==> src/rtl/hssl_link_manager_if.sv <==
// rtl/hssl_link_manager_if.sv - per-lane transceiver status/control bundle for hssl_link_manager
interface hssl_link_manager_if #(
   parameter int NUM_LANES = 4,
   parameter int CNT_W     = 8
);
   logic [NUM_LANES-1:0]       tx_reset_done_in;
   logic [NUM_LANES-1:0]       rx_reset_done_in;
   logic [NUM_LANES-1:0]       rx_commadet_in;
   logic [NUM_LANES-1:0]       rx_err_in;
   logic [NUM_LANES-1:0]       lane_retrain_in;
   logic [NUM_LANES-1:0]       tx_reset_datapath_out;
   logic [NUM_LANES-1:0]       rx_reset_datapath_out;
   logic [NUM_LANES-1:0]       link_up_out;
   logic                       all_up_out;
   logic [NUM_LANES*CNT_W-1:0] retrain_count_out;

   modport master (
      output tx_reset_done_in, rx_reset_done_in, rx_commadet_in, rx_err_in, lane_retrain_in,
      input  tx_reset_datapath_out, rx_reset_datapath_out, link_up_out, all_up_out,
             retrain_count_out
   );

   modport slave (
      input  tx_reset_done_in, rx_reset_done_in, rx_commadet_in, rx_err_in, lane_retrain_in,
      output tx_reset_datapath_out, rx_reset_datapath_out, link_up_out, all_up_out,
             retrain_count_out
   );
endinterface

==> src/rtl/hssl_link_manager.sv <==
// rtl/hssl_link_manager.sv - per-lane HSSL reset sequencer and link-state monitor
// Each lane runs an independent FSM; only all_up_out combines lanes.
module hssl_link_manager #(
   parameter int NUM_LANES     = 4,
   parameter int RST_PULSE     = 16,
   parameter int DONE_TIMEOUT  = 100000,
   parameter int ALIGN_CLEAN   = 1024,
   parameter int ERR_WINDOW    = 4096,
   parameter int ERR_THRESHOLD = 8,
   parameter int CNT_W         = 8
) (
   input  logic               freerun_clk_in,
   input  logic               reset_all_in,
   hssl_link_manager_if.slave lnk
);
   localparam int TMR_A   = (DONE_TIMEOUT > ERR_WINDOW) ? DONE_TIMEOUT : ERR_WINDOW;
   localparam int TMR_MAX = (TMR_A > RST_PULSE) ? TMR_A : RST_PULSE;
   localparam int TW      = $clog2(TMR_MAX + 1);
   localparam int CW      = $clog2(ALIGN_CLEAN + 1);
   localparam int EW      = $clog2(ERR_THRESHOLD + 2);

   localparam logic [TW-1:0]    PULSE_END   = TW'(RST_PULSE - 1);
   localparam logic [TW-1:0]    TIMEOUT_END = TW'(DONE_TIMEOUT - 1);
   localparam logic [TW-1:0]    WINDOW_END  = TW'(ERR_WINDOW - 1);
   localparam logic [CW-1:0]    CLEAN_END   = CW'(ALIGN_CLEAN);
   localparam logic [EW-1:0]    ERR_MAX     = EW'(ERR_THRESHOLD + 1);
   localparam logic [CNT_W-1:0] CNT_MAX     = '1;

   typedef enum logic [2:0] {TX_RST, TX_WAIT, RX_RST, RX_WAIT, ALIGN, UP} lane_state_e;

   logic [NUM_LANES-1:0] link_up_vec;
   logic                 all_up_q, all_up_d;

   for (genvar g = 0; g < NUM_LANES; g++) begin : g_lane
      lane_state_e      state_q, state_d;
      logic [TW-1:0]    timer_q, timer_d;
      logic [CW-1:0]    clean_q, clean_d;
      logic [EW-1:0]    err_cnt_q, err_cnt_d;
      logic             comma_q, comma_d;
      logic [CNT_W-1:0] retrain_q, retrain_d;
      logic             tx_rst_q, rx_rst_q, up_q;
      logic             retrain, entry;
      logic             tx_done, rx_done, commadet, err, force_rt;

      assign tx_done  = lnk.tx_reset_done_in[g];
      assign rx_done  = lnk.rx_reset_done_in[g];
      assign commadet = lnk.rx_commadet_in[g];
      assign err      = lnk.rx_err_in[g];
      assign force_rt = lnk.lane_retrain_in[g];

      always_comb begin
         state_d   = state_q;
         timer_d   = timer_q + 1'b1;
         clean_d   = clean_q;
         err_cnt_d = err_cnt_q;
         comma_d   = comma_q;
         retrain   = 1'b0;
         unique case (state_q)
            TX_RST: begin
               if (timer_q == PULSE_END) state_d = TX_WAIT;
            end
            TX_WAIT: begin
               if (tx_done)                     state_d = RX_RST;
               else if (timer_q == TIMEOUT_END) state_d = TX_RST;
            end
            RX_RST: begin
               if (timer_q == PULSE_END) state_d = RX_WAIT;
            end
            RX_WAIT: begin
               if (rx_done) begin
                  state_d = ALIGN;
               end else if (timer_q == TIMEOUT_END) begin
                  state_d = RX_RST;
                  retrain = 1'b1;
               end
            end
            ALIGN: begin
               comma_d = comma_q | commadet;
               if (err)                     clean_d = '0;
               else if (clean_q != CLEAN_END) clean_d = clean_q + 1'b1;
               if (comma_d && (clean_d == CLEAN_END)) begin
                  state_d = UP;
               end else if (timer_q == TIMEOUT_END) begin
                  state_d = RX_RST;
                  retrain = 1'b1;
               end
            end
            UP: begin
               // An error on the wrap cycle opens the new window at 1.
               if (timer_q == WINDOW_END) begin
                  timer_d   = '0;
                  err_cnt_d = EW'(err);
               end else if (err && (err_cnt_q != ERR_MAX)) begin
                  err_cnt_d = err_cnt_q + 1'b1;
               end
               if (err_cnt_d == ERR_MAX) begin
                  state_d = RX_RST;
                  retrain = 1'b1;
               end
            end
            default: state_d = TX_RST;
         endcase

         if (state_q inside {RX_RST, RX_WAIT, ALIGN, UP}) begin
            if (!tx_done) begin
               state_d = TX_RST;
               retrain = 1'b0;
            end else if (force_rt) begin
               state_d = RX_RST;
               retrain = 1'b1;
            end else if ((state_q inside {ALIGN, UP}) && !rx_done) begin
               state_d = RX_WAIT;
               retrain = 1'b1;
            end
         end

         // A retrain from RX_RST back into RX_RST is still a fresh entry.
         entry = (state_d != state_q) || retrain;
         if (entry) begin
            timer_d   = '0;
            clean_d   = '0;
            err_cnt_d = '0;
            comma_d   = 1'b0;
         end

         retrain_d = retrain_q;
         if (retrain && (retrain_q != CNT_MAX)) retrain_d = retrain_q + 1'b1;
      end

      always_ff @(posedge freerun_clk_in) begin
         if (reset_all_in) begin
            state_q   <= TX_RST;
            timer_q   <= '0;
            clean_q   <= '0;
            err_cnt_q <= '0;
            comma_q   <= 1'b0;
            retrain_q <= '0;
            tx_rst_q  <= 1'b1;
            rx_rst_q  <= 1'b1;
            up_q      <= 1'b0;
         end else begin
            state_q   <= state_d;
            timer_q   <= timer_d;
            clean_q   <= clean_d;
            err_cnt_q <= err_cnt_d;
            comma_q   <= comma_d;
            retrain_q <= retrain_d;
            tx_rst_q  <= (state_d == TX_RST);
            rx_rst_q  <= (state_d inside {TX_RST, RX_RST});
            up_q      <= (state_d == UP);
         end
      end

      assign lnk.tx_reset_datapath_out[g]          = tx_rst_q;
      assign lnk.rx_reset_datapath_out[g]          = rx_rst_q;
      assign link_up_vec[g]                        = up_q;
      assign lnk.retrain_count_out[g*CNT_W +: CNT_W] = retrain_q;
   end

   always_comb begin
      all_up_d = &link_up_vec;
   end

   always_ff @(posedge freerun_clk_in) begin
      if (reset_all_in) all_up_q <= 1'b0;
      else              all_up_q <= all_up_d;
   end

   assign lnk.link_up_out = link_up_vec;
   assign lnk.all_up_out  = all_up_q;
endmodule

==> src/flat_wrapper.sv <==
// flat-port wrapper written by rule: the top's interface ports become plain ports
module hssl_link_manager_flat 
#(
   parameter int NUM_LANES     = 4,
   parameter int RST_PULSE     = 16,
   parameter int DONE_TIMEOUT  = 100000,
   parameter int ALIGN_CLEAN   = 1024,
   parameter int ERR_WINDOW    = 4096,
   parameter int ERR_THRESHOLD = 8,
   parameter int CNT_W         = 8
)
  (freerun_clk_in, reset_all_in, lnk_tx_reset_done_in, lnk_rx_reset_done_in, lnk_rx_commadet_in, lnk_rx_err_in, lnk_lane_retrain_in, lnk_tx_reset_datapath_out, lnk_rx_reset_datapath_out, lnk_link_up_out, lnk_all_up_out, lnk_retrain_count_out);
  hssl_link_manager_if #(.NUM_LANES(NUM_LANES), .CNT_W(CNT_W)) lnk_i ();
  input  logic freerun_clk_in;
  input  logic reset_all_in;
  input wire logic [$bits(lnk_i.tx_reset_done_in)-1:0] lnk_tx_reset_done_in;
  input wire logic [$bits(lnk_i.rx_reset_done_in)-1:0] lnk_rx_reset_done_in;
  input wire logic [$bits(lnk_i.rx_commadet_in)-1:0] lnk_rx_commadet_in;
  input wire logic [$bits(lnk_i.rx_err_in)-1:0] lnk_rx_err_in;
  input wire logic [$bits(lnk_i.lane_retrain_in)-1:0] lnk_lane_retrain_in;
  output wire logic [$bits(lnk_i.tx_reset_datapath_out)-1:0] lnk_tx_reset_datapath_out;
  output wire logic [$bits(lnk_i.rx_reset_datapath_out)-1:0] lnk_rx_reset_datapath_out;
  output wire logic [$bits(lnk_i.link_up_out)-1:0] lnk_link_up_out;
  output wire logic [$bits(lnk_i.all_up_out)-1:0] lnk_all_up_out;
  output wire logic [$bits(lnk_i.retrain_count_out)-1:0] lnk_retrain_count_out;
  assign lnk_i.tx_reset_done_in = lnk_tx_reset_done_in;
  assign lnk_i.rx_reset_done_in = lnk_rx_reset_done_in;
  assign lnk_i.rx_commadet_in = lnk_rx_commadet_in;
  assign lnk_i.rx_err_in = lnk_rx_err_in;
  assign lnk_i.lane_retrain_in = lnk_lane_retrain_in;
  assign lnk_tx_reset_datapath_out = lnk_i.tx_reset_datapath_out;
  assign lnk_rx_reset_datapath_out = lnk_i.rx_reset_datapath_out;
  assign lnk_link_up_out = lnk_i.link_up_out;
  assign lnk_all_up_out = lnk_i.all_up_out;
  assign lnk_retrain_count_out = lnk_i.retrain_count_out;
  hssl_link_manager #(.NUM_LANES(NUM_LANES), .RST_PULSE(RST_PULSE), .DONE_TIMEOUT(DONE_TIMEOUT), .ALIGN_CLEAN(ALIGN_CLEAN), .ERR_WINDOW(ERR_WINDOW), .ERR_THRESHOLD(ERR_THRESHOLD), .CNT_W(CNT_W)) u_core (.freerun_clk_in(freerun_clk_in), .reset_all_in(reset_all_in), .lnk(lnk_i));
endmodule
==> config.mk <==
export PLATFORM = ihp-sg13g2
export DESIGN_NAME = hssl_link_manager_flat
export DESIGN_NICKNAME = d
export VERILOG_FILES = /design/src/rtl/hssl_link_manager_if.sv /design/src/rtl/hssl_link_manager.sv /design/src/flat_wrapper.sv
export SDC_FILE = /design/constraint.sdc
export NUM_CORES = 1
export LEC_CHECK = 0
export BUFFER_PORTS_ARGS = -buffer_cell sg13g2_buf_2
export CAP_MARGIN = 20
export CORE_UTILIZATION = 54
export DETAILED_ROUTE_END_ITERATION = 7
export HOLD_SLACK_MARGIN = 0.15
export PLACE_DENSITY = 0.7
export SLEW_MARGIN = 0
export SYNTH_ARGS = -nofsm -noshare
export SYNTH_HDL_FRONTEND = slang
export SYNTH_SLANG_ARGS = --single-unit
==> constraint.sdc <==
create_clock -name freerun_clk_in -period 4.3 [get_ports freerun_clk_in]
set_clock_uncertainty 0.1 [all_clocks]
set_input_delay 0.215 -clock freerun_clk_in [delete_from_list [all_inputs] [get_ports freerun_clk_in]]
set_output_delay 0.215 -clock freerun_clk_in [all_outputs]
set_load 0.005 [all_outputs]
==> flow_summary.json, run 1 <==
{
  "fin_cells": 1843,
  "period_needed_ns": 2.61,
  "hp-class": "primary input to register",
  "drv_slew": 0,
  "cp_cell_sequence": "dlygate4sd3_1 > buf_2 > buf_1 > inv_1 > nand3_1 > nor2_1 > and4_1 > nor4_1 > a221oi_1 > buf_1 > buf_1 > buf_1 > and4_1",
  "rrSetupSlack_ns": 1.72,
  "routed-via-count": 11485,
  "cts_tree": "built",
  "drv_cap": 0,
  "yosysSeqAreaShare_pct": 39.9,
  "numCtsBuffers": 49,
  "synth-seq-cells": 189,
  "cpMaxStageDelayCell": "a221oi_1",
  "cts_setup_buffers": 0,
  "initial_utilization_pct": 54.9,
  "worstMarginPinSlew_ns": 0.459,
  "ys_warn_count": 1,
  "violations": "fanout limit",
  "maxSlewHeadroom_pct": 81.7,
  "p_per_area_nw_per_um2": 159,
  "max_stage_delay_ns": 0.42,
  "ir_drop_v": 0.00259,
  "placed_cells": 1773,
  "routed_wl_um": 41000,
  "track_usage_pct": 9.26,
  "clock_latency_ns": 0.38,
  "place.gp.congestion": 0.505,
  "endpoint_kind": "register",
  "clock-sinks": 189,
  "io-pin-count": 67,
  "drc": 0,
  "antenna_found_initial": 0,
  "ant_nets": 0,
  "drt_pre_antenna_iters": 4,
  "grt_pass1_vias": 11175,
  "overflow": 0,
  "diodes": 0,
  "io_buffers": 66,
  "syn_avg_cell_area_sq_um": 14.4,
  "arrival_ns": 2.76,
  "wl_per_cell_um": 22.2,
  "core-area_sq_um": 42200,
  "final_nets": 1864,
  "mappedNetlistArea_sq_um": 23200,
  "grt_max_degree": 17,
  "outcome": "finished with violations",
  "num_rows": 54,
  "area_delta_synth_final_pct": 12.1,
  "path_clk_slew_ns": 0.03,
  "fmax_mhz": 384,
  "crit_family": "buffers and inverters",
  "die_h_um": 242,
  "htree_levels": 5,
  "grt_first_pass_wirelength_um": 67300,
  "crit_type": "primary input to register",
  "crit_top_cell": "buf_1",
  "fin_tns_setup_ns": 0,
  "critPathBufInv": 7,
  "via_per_inst": 6.23,
  "hpwl_um": 31000,
  "r2r_start": "u_core.g_lane[3].timer_q[6]",
  "startpoint_type": "primary input",
  "worstPathMaxFanout": 8,
  "drv_fanout": 1,
  "period_share_pct": 60.6,
  "syn_inst": 1607,
  "fillCellCount": 2276,
  "drive_gt1_share_pct": 7.00,
  "leakagePower_nw": 1120,
  "rsz0062_at_grt": "no",
  "critPathLaunch": "lnk_rx_err_in[1]",
  "die_x_um": 242,
  "setup_viol": 0,
  "drt_iter0_drc": 738,
  "dieArea_sq_um": 58700,
  "min-delay-start": "lnk_lane_retrain_in[0]",
  "n_tap_cell": 0,
  "root_buffer": "buf_8",
  "cts_max_path_buffers": 3,
  "critPathRequiredTime_ns": 4.45,
  "hold_violations": 0,
  "synth_cell_types": 35
}
layout by cell type (no fill, tap or decap), drive strengths merged:
master,synthesis,routed
and3,20,20
nor2b,55,55
nand2,90,90
nand2b,35,35
a22oi,24,24
or3,12,12
a221oi,17,17
xnor2,39,39
dfrbpq,189,189
mux2,26,26
and4,55,55
nand3,96,96
xor2,23,23
and2,46,46
o21ai,110,110
buf,190,217
nor3,88,88
or4,13,13
tiehi,1,189
nor2,114,114
a21oi,126,126
dlygate4sd3,0,18
nand3b,19,19
inv,57,60
or2,20,20
nand4,49,49
a21o,31,31
nor4,62,62
timing repair:
item,4_1_cts,5_1_grt
hold buffers,18,0
hold endpoints to repair,29,0
resized for setup,0,0
cells by family after synthesis:
kind of cell	Yosys count	synth area share, %
buf+inv	247	8.69
simple gates	774	32.3
other cells	1	0.0313
mux	26	2.03
flops	189	39.9
xor+xnor	62	3.88
compound gates	308	13.1
sequential cells by signal, summed over array words and instances, names as in the netlist, 12 cells and up:
signal / count
u_core.g_lane.clean_q: 44
u_core.g_lane.err_cnt_q: 16
u_core.g_lane.retrain_q: 32
u_core.g_lane.state_q: 12
u_core.g_lane.timer_q: 68
path summary, 6_finish.rpt:
| check | end | cells after the start |
|---|---|---|
| max | u_core.g_lane[1].timer_q[7] | 13 |
| min | u_core.g_lane[0].tx_rst_q | 5 |
| min reg2reg | u_core.lnk.all_up_out | 2 |
| max reg2reg | u_core.g_lane[3].retrain_q[3] | 9 |
worst register-to-register path, stage delays in order, from the launching register on:
cell      delay [ns]
dfrbpq_1        0.21
nor4_1          0.23
nand4_1         0.41
or4_1           0.30
o21ai_1         0.31
buf_1           0.25
buf_1           0.17
buf_1           0.18
nand4_1         0.15
mux2_1          0.16
cell type report:
| class | instances | area (sq um) | share of cell area, % |
|---|---|---|---|
| tie | 189 | 1370 | 5.27 |
| sequential | 189 | 9260 | 35.6 |
| clock inverter | 3 | 16.3 | 0.0628 |
| clock buffer | 49 | 1500 | 5.78 |
| multi-input combinational | 1170 | 11900 | 45.8 |
| inverter | 57 | 310 | 1.19 |
| timing repair buffer | 186 | 1630 | 6.28 |
metal layers:
metal | GRT usage [%] | vias to the layer above | routed length (um)
Metal4 | 0.171 | 0 | 1370
Metal1 | - | 6063 | -
Metal5 | 0 | - | 0
Metal3 | 13.7 | 289 | 17100
Metal2 | 24.3 | 5133 | 22500
synthesized netlist by cell type (all sizes together):
cell type	number	share of area, %
mux2	26	2.0
nor2b	55	2.2
tiehi	1	0.031
nand3	96	3.8
nand3b	19	1.0
a21oi	126	5.0
nand2b	35	1.4
or4	13	0.81
inv	57	1.3
a22oi	24	1.1
nand4	49	2.3
nand2	90	2.9
a221oi	17	1.1
nor3	88	3.6
xnor2	39	2.4
and2	46	1.8
and4	55	3.4
or2	20	0.78
and3	20	1.1
nor2	114	3.6
a21o	31	1.7
or3	12	0.66
dfrbpq	189	40
o21ai	110	4.3
xor2	23	1.4
nor4	62	3.1
buf	190	7.4
where the power goes:
| group | internal [mW] | switching [mW] | total [mW] |
|---|---|---|---|
| clock network | 1.11 | 0.550 | 1.66 |
| registers | 2.38 | 0.00717 | 2.39 |
| logic | 0.0347 | 0.0671 | 0.102 |
| total | 3.52 | 0.624 | 4.15 |
per-stage QoR:
step	util (%)	setup slack [ns]	hold slack, ns	power [mW]	instance area (sq um)
detailed placement	57.3	1.71	0.174	2.50	24200
CTS	61.6	1.72	0.153	4.18	26000
global placement	57.3	1.81	0.179	2.50	24200
floorplan	-	2.51	0.153	2.48	24600
finish	61.6	1.69	0.176	4.15	26000
global route	61.6	1.52	0.153	4.28	26000
Power figures use the tool's default switching activity.
==> inputs of run 2 (changes only) <==
--- a/config.mk
+++ b/config.mk
@@ -5,12 +5,13 @@
 export SDC_FILE = /design/constraint.sdc
 export NUM_CORES = 1
 export LEC_CHECK = 0
+export ABC_AREA = 1
 export BUFFER_PORTS_ARGS = -buffer_cell sg13g2_buf_2
 export CAP_MARGIN = 20
 export CORE_UTILIZATION = 54
 export DETAILED_ROUTE_END_ITERATION = 7
 export HOLD_SLACK_MARGIN = 0.15
-export PLACE_DENSITY = 0.7
+export PLACE_DENSITY = 0.71
 export SLEW_MARGIN = 0
 export SYNTH_ARGS = -nofsm -noshare
 export SYNTH_HDL_FRONTEND = slang
==> constraint.sdc (replaced) <==
create_clock -name freerun_clk_in -period 2.6 [get_ports freerun_clk_in]
set_clock_uncertainty 0.1 [all_clocks]
set_input_delay 0.13 -clock freerun_clk_in [delete_from_list [all_inputs] [get_ports freerun_clk_in]]
set_output_delay 0.13 -clock freerun_clk_in [all_outputs]
set_load 0.005 [all_outputs]
==> run 2 against run 1 <==
The flow still finishes with violations (fanout limit). Die area is 9.4% lower. Non-clock buffer count grew 5. Highest routed layer unchanged. Design area decreased by 5.8%. Count of clock-buffer cells in the layout stayed put. Area after synthesis down 11%. Utilization rose by 3.6 points. Register-to-register slack worse by 1.5 ns. Flip-flop and latch count stayed put. Clock power increased by 65%.
==> flow_summary.json, run 2 <==
{
  "overflow": 0,
  "num_rows": 51,
  "leakagePower_nw": 920,
  "cpMaxStageDelayCell": "xnor2_1",
  "path_depth": 18,
  "crit_family": "simple AND/OR/NAND/NOR gates",
  "mappedNetlistArea_sq_um": 20600,
  "ir_drop_v": 0.00642,
  "dieArea_sq_um": 53100,
  "final_nets": 1847,
  "maxSlewHeadroom_pct": 85.5,
  "outcome": "finished with violations",
  "hold_violations": 0,
  "cts_max_path_buffers": 3,
  "die_h_um": 231,
  "grt_max_degree": 17,
  "ys_warn_count": 1,
  "period_needed_ns": 2.41,
  "drc": 0,
  "dp_slack_ns": 0.111,
  "drt_pre_antenna_iters": 4,
  "htree_levels": 5,
  "hpwl_um": 26400,
  "endpoint_kind": "register",
  "wl_per_cell_um": 18.9,
  "largest_reg_flops": 68,
  "setup_viol": 0,
  "io_buffers": 66,
  "final_common_cell": "nand2_1",
  "drv_fanout": 1,
  "arrival_ns": 2.56,
  "crit_top_cell": "nand2_2",
  "area_delta_synth_final_pct": 18.7,
  "synth_common_cells": "211 x nand2_1, 189 x dfrbpq_1, 168 x inv_1, 152 x nor2_1, 144 x nor3_1",
  "drv_cap": 0,
  "worstPathMaxFanout": 7,
  "r2r_cells": 18,
  "yosys.cell_count.top_type": "nand2_1",
  "track_usage_pct": 8.59,
  "fin_tns_setup_ns": 0,
  "max_stage_delay_ns": 0.25,
  "diodes": 0,
  "syn_inst": 1466,
  "min_path_cells": 1,
  "routed-via-count": 9828,
  "place.gp.congestion": 0.484,
  "initial_utilization_pct": 55.0,
  "numCtsBuffers": 49,
  "cts_tree": "built",
  "grt_first_pass_wirelength_um": 56900,
  "synth-seq-cells": 189,
  "reg.largest.list": "u_core.g_lane.timer_q x68, u_core.g_lane.clean_q x44, u_core.g_lane.retrain_q x32",
  "regMostFlops": "u_core.g_lane.timer_q",
  "yosys.area.top_type_share_pct": 44.8,
  "drt_iter0_drc": 519,
  "n_tap_cell": 0,
  "crit_type": "register to register",
  "hp-class": "register to register",
  "whs_ns": 0.186,
  "ys.flop_type": "dfrbpq_1",
  "core-area_sq_um": 37600,
  "root_buffer": "buf_8",
  "clock_latency_ns": 0.38,
  "synth_top_area_cell": "dfrbpq_1",
  "antenna_found_initial": 0,
  "clock-sinks": 189,
  "synth.area.top_cells": "dfrbpq_1 45%, nand2_1 7.4%, nor3_1 6.3%",
  "critPathRequiredTime_ns": 2.75,
  "utilization_pct": 65.2,
  "startpoint_type": "register",
  "final_cell_mix": "210 x nand2_1, 189 x dfrbpq_1, 189 x tiehi, 171 x inv_1, 151 x nor2_1",
  "via_per_inst": 5.38,
  "drive_gt1_share_pct": 11.7,
  "syn_avg_cell_area_sq_um": 14.1,
  "ant_nets": 0,
  "drv_slew": 0,
  "io-pin-count": 67,
  "period_share_pct": 92.7,
  "p_per_area_nw_per_um2": 279,
  "setup_slack_ns": 0.189,
  "path_clk_slew_ns": 0.03,
  "multi_input_comb_area_sq_um": 9580,
  "fmax_mhz": 415,
  "violations": "fanout limit",
  "cp_cell_sequence": "nand3_1 > nor2_2 > nand2_2 > nor2_2 > nand3_1 > nor3_2 > nand4_1 > buf_4 > nand2_2 > nor2b_2 > nand2_1 > nand2_2 > nand2_2 > nand2_1 > nand2_2 > xnor2_1 > buf_1 > nor3_2",
  "yosysSeqAreaShare_pct": 44.8,
  "critPathBufInv": 2,
  "fillCellCount": 2005,
  "synth_cell_types": 33,
  "routed_wl_um": 34500,
  "regArea_sq_um": 9260,
  "grt_pass1_vias": 9955,
  "worstMarginPinSlew_ns": 0.362,
  "die_x_um": 231
}
## run 2: cell count changes in the layout (fill, tap and decap cells not counted), moves of 34 or more
| cell | change |
|---|---|
| nor3_1 | +60 |
| nor3_2 | +34 |
| nor2_1 | +39 |
| o21ai_1 | -50 |
| and4_1 | -55 |
| inv_1 | +111 |
| nor4_1 | -43 |
| nand2_1 | +123 |
## run 2: layout make-up
class                           instances  area share (%)
Sequential cell                       189            37.8
Multi-Input combinational cell       1033            39.1
Clock inverter                          3          0.0666
Tie cell                              189            5.60
Clock buffer                           49            6.14
Inverter                              172            3.87
Timing Repair Buffer                  191            7.43
## run 2: power by group
group / switching (mW) / internal (mW) / total (mW)
sequential: 0.00647 / 3.94 / 3.94
clock: 0.908 / 1.83 / 2.74
combinational: 0.105 / 0.0587 / 0.164
## run 2: cells by family after synthesis
group	Yosys count	synth area share [%]
AND/OR/NAND/NOR	791	33.7
buffers and inverters	243	8.78
flip-flops	189	44.8
AO/OA/AOI/OAI	171	7.67
XOR/XNOR	71	4.99
other	1	0.0352
## run 2: per-stage QoR
step | cell area, sq um | std cells | total power [mW]
finish | 24500 | 1826 | 6.85
global route | 24500 | 1826 | 7.03
CTS | 24300 | 1808 | 6.88
detailed placement | 22300 | 1728 | 4.12
global placement | 22300 | 1728 | 4.12
floorplan | 22000 | 1654 | 4.09
## run 2: per-layer routing
| layer | wire length [um] | share of wire (%) | GRT usage (%) |
|---|---|---|---|
| Metal5 | 0 | 0 | 0 |
| Metal4 | 863 | 2.5 | 0.211 |
| Metal3 | 14300 | 42 | 13.2 |
| Metal2 | 19300 | 56 | 21.9 |
## run 2: worst reg2reg max path: stages, from the launching register on
cell,delay (ns)
dfrbpq_1,0.22
nand3_1,0.12
nor2_2,0.10
nand2_2,0.11
nor2_2,0.10
nand3_1,0.12
nor3_2,0.16
nand4_1,0.16
buf_4,0.12
nand2_2,0.03
nor2b_2,0.11
nand2_1,0.07
nand2_2,0.04
nand2_2,0.04
nand2_1,0.04
nand2_2,0.05
xnor2_1,0.25
buf_1,0.26
nor3_2,0.08
## run 2: what timing repair did
action | 4_1_cts | 5_1_grt
setup endpoints to repair | 0 | 136
gates resized for setup | 0 | 7
setup buffers | 0 | 18
hold endpoints to repair | 82 | 0
hold buffers | 28 | 0
## run 2: final timing paths
kind              slack, ns                   startpoint                      endpoint
hold / removal         0.19  u_core.g_lane[1].timer_q[0]   u_core.g_lane[1].timer_q[0]
setup / recovery       0.19  u_core.g_lane[3].timer_q[0]  u_core.g_lane[3].timer_q[12]
hold reg to reg        0.19  u_core.g_lane[1].timer_q[0]   u_core.g_lane[1].timer_q[0]
setup reg to reg       0.19  u_core.g_lane[3].timer_q[0]  u_core.g_lane[3].timer_q[12]
==> inputs of run 3 (changes only) <==
--- a/config.mk
+++ b/config.mk
@@ -8,10 +8,12 @@
 export ABC_AREA = 1
 export BUFFER_PORTS_ARGS = -buffer_cell sg13g2_buf_2
 export CAP_MARGIN = 20
-export CORE_UTILIZATION = 54
+export CELL_PAD_IN_SITES_DETAIL_PLACEMENT = 1
+export CELL_PAD_IN_SITES_GLOBAL_PLACEMENT = 2
+export CORE_UTILIZATION = 40
 export DETAILED_ROUTE_END_ITERATION = 7
 export HOLD_SLACK_MARGIN = 0.15
-export PLACE_DENSITY = 0.71
+export PLACE_DENSITY = 0.79
 export SLEW_MARGIN = 0
 export SYNTH_ARGS = -nofsm -noshare
 export SYNTH_HDL_FRONTEND = slang
==> run 3 against run 2 <==
The flow still finishes with violations (fanout limit). Register-to-register slack gained 0.03 ns. Design area rose by 0.22%. Combinational power grew 3%. Sequential share of layout area decreased by 0.076 points. Hold slack gained 0.00073 ns. Via count rose by 0.34%. Critical path type unchanged. Highest routed layer is now Metal5.
==> flow_summary.json, run 3 (synthesized netlist as in run 2, its figures left out) <==
{
  "outcome": "finished with violations",
  "violations": "fanout limit",
  "root_buffer": "buf_8",
  "period_needed_ns": 2.39,
  "final_cell_mix": "209 x nand2_1, 189 x tiehi, 188 x dfrbpq_1, 171 x inv_1, 152 x nor2_1",
  "hpwl_um": 30900,
  "io-pin-count": 67,
  "drv_fanout": 1,
  "io_buffers": 66,
  "min-delay-start": "u_core.g_lane[0].timer_q[0]",
  "p_per_area_nw_per_um2": 280,
  "grt_first_pass_wirelength_um": 64700,
  "clock-sinks": 189,
  "dp_slack_ns": 0.111,
  "dieArea_sq_um": 68700,
  "area_delta_synth_final_pct": 18.9,
  "drv_slew": 0,
  "regMostFlops": "u_core.g_lane.timer_q",
  "worstMarginPinSlew_ns": 0.324,
  "design_area_sq_um": 24600,
  "r2r_start": "u_core.g_lane[0].clean_q[2]",
  "via_per_inst": 5.40,
  "final_nets": 1847,
  "fillCellCount": 3646,
  "clock_latency_ns": 0.38,
  "final_common_cell": "nand2_1",
  "drv_cap": 0,
  "drc": 0,
  "reg.largest.list": "u_core.g_lane.timer_q x68, u_core.g_lane.clean_q x44, u_core.g_lane.retrain_q x32",
  "setup_viol": 0,
  "ant_nets": 0,
  "die_h_um": 262,
  "crit_type": "register to register",
  "diodes": 0,
  "maxSlewHeadroom_pct": 87.1,
  "largest_reg_flops": 68,
  "core-area_sq_um": 50500,
  "startpoint_type": "register",
  "grt_max_degree": 17,
  "routed-via-count": 9861,
  "critPathRequiredTime_ns": 2.73,
  "path_clk_slew_ns": 0.03,
  "grt_pass1_vias": 10725,
  "antenna_found_initial": 0,
  "htree_levels": 5,
  "place.gp.congestion": 0.458,
  "worstPathMaxFanout": 8,
  "num_rows": 59,
  "track_usage_pct": 7.67,
  "setup_slack_ns": 0.214,
  "routed_wl_um": 39500,
  "ir_drop_v": 0.00735,
  "hp-class": "register to register",
  "drive_gt1_share_pct": 12.1,
  "numCtsBuffers": 49,
  "endpoint_kind": "register",
  "critPathLaunch": "u_core.g_lane[0].clean_q[2]",
  "wl_per_cell_um": 21.6,
  "dpl_cell_area_sq_um": 22400,
  "cts_max_path_buffers": 3,
  "n_tap_cell": 0,
  "leakagePower_nw": 1550,
  "hold_violations": 0,
  "cts_tree": "built",
  "drt_pre_antenna_iters": 5,
  "initial_utilization_pct": 40.9,
  "arrival_ns": 2.52,
  "period_share_pct": 91.8,
  "die_x_um": 262,
  "drt_iter0_drc": 430,
  "overflow": 0,
  "fmax_mhz": 419
}
==> run 3: critical path: stages, from the launching register on <==
cell      delay [ns]
dfrbpq_1        0.22
nand3_1         0.17
nor2_2          0.11
nand3_1         0.17
nor2_2          0.13
nand4_1         0.18
and2_1          0.12
nor3_1          0.12
nand2_1         0.10
nor2_1          0.10
nor2b_1         0.05
nand2_1         0.04
nand2_1         0.09
nand2_2         0.05
xnor2_1         0.10
nand2_2         0.15
buf_2           0.15
nor3_1          0.09
==> run 3: where the power goes <==
group          switching (mW)  internal, mW
clock network           0.935          1.83
registers             0.00668          3.94
logic                   0.107        0.0616
total                    1.05          5.83
==> run 3: layout make-up <==
cell class                 instances  area (sq um)  share of cell area, %
multi-input combinational       1033          9570                   39.0
clock inverter                     3          16.3                 0.0665
tie                              189          1370                   5.59
inverter                         172           947                   3.86
timing repair buffer             191          1880                   7.66
clock buffer                      49          1500                   6.13
sequential                       189          9260                   37.7
==> run 3: per-stage QoR <==
stage	power (mW)	setup TNS (ns)	hold WS (ns)	utilization [%]	std cells
floorplan	4.09	0	0.153	-	1654
global placement	4.12	0	0.175	44.4	1732
detailed placement	4.12	0	0.182	44.4	1732
CTS	6.94	0	0.168	48.3	1811
global route	7.10	-1.37	0.178	48.6	1826
finish	6.88	0	0.186	48.6	1826
==> run 3: final timing paths <==
check | to | slack, ns | depth (start not counted)
worst max-delay path | u_core.g_lane[0].timer_q[8] | 0.21 | 17
worst max register to register | u_core.g_lane[0].timer_q[8] | 0.21 | 17
worst min-delay path | u_core.g_lane[0].timer_q[0] | 0.19 | 1
worst min register to register | u_core.g_lane[0].timer_q[0] | 0.19 | 1
==> run 3: routing by layer <==
layer	vias up	global-route usage, %	wire length (um)
Metal1	5473	-	-
Metal2	4299	19.4	22200
Metal3	87	11.9	16600
Metal4	2	0.163	675
Metal5	-	0	3
==> run 3: timing repair <==
| action | 4_1_cts | 5_1_grt |
|---|---|---|
| endpoints found under the hold margin | 72 | 0 |
| setup buffers | 0 | 15 |
| gates resized for setup | 0 | 6 |
| setup endpoints to repair | 0 | 86 |
| hold buffers | 27 | 0 |
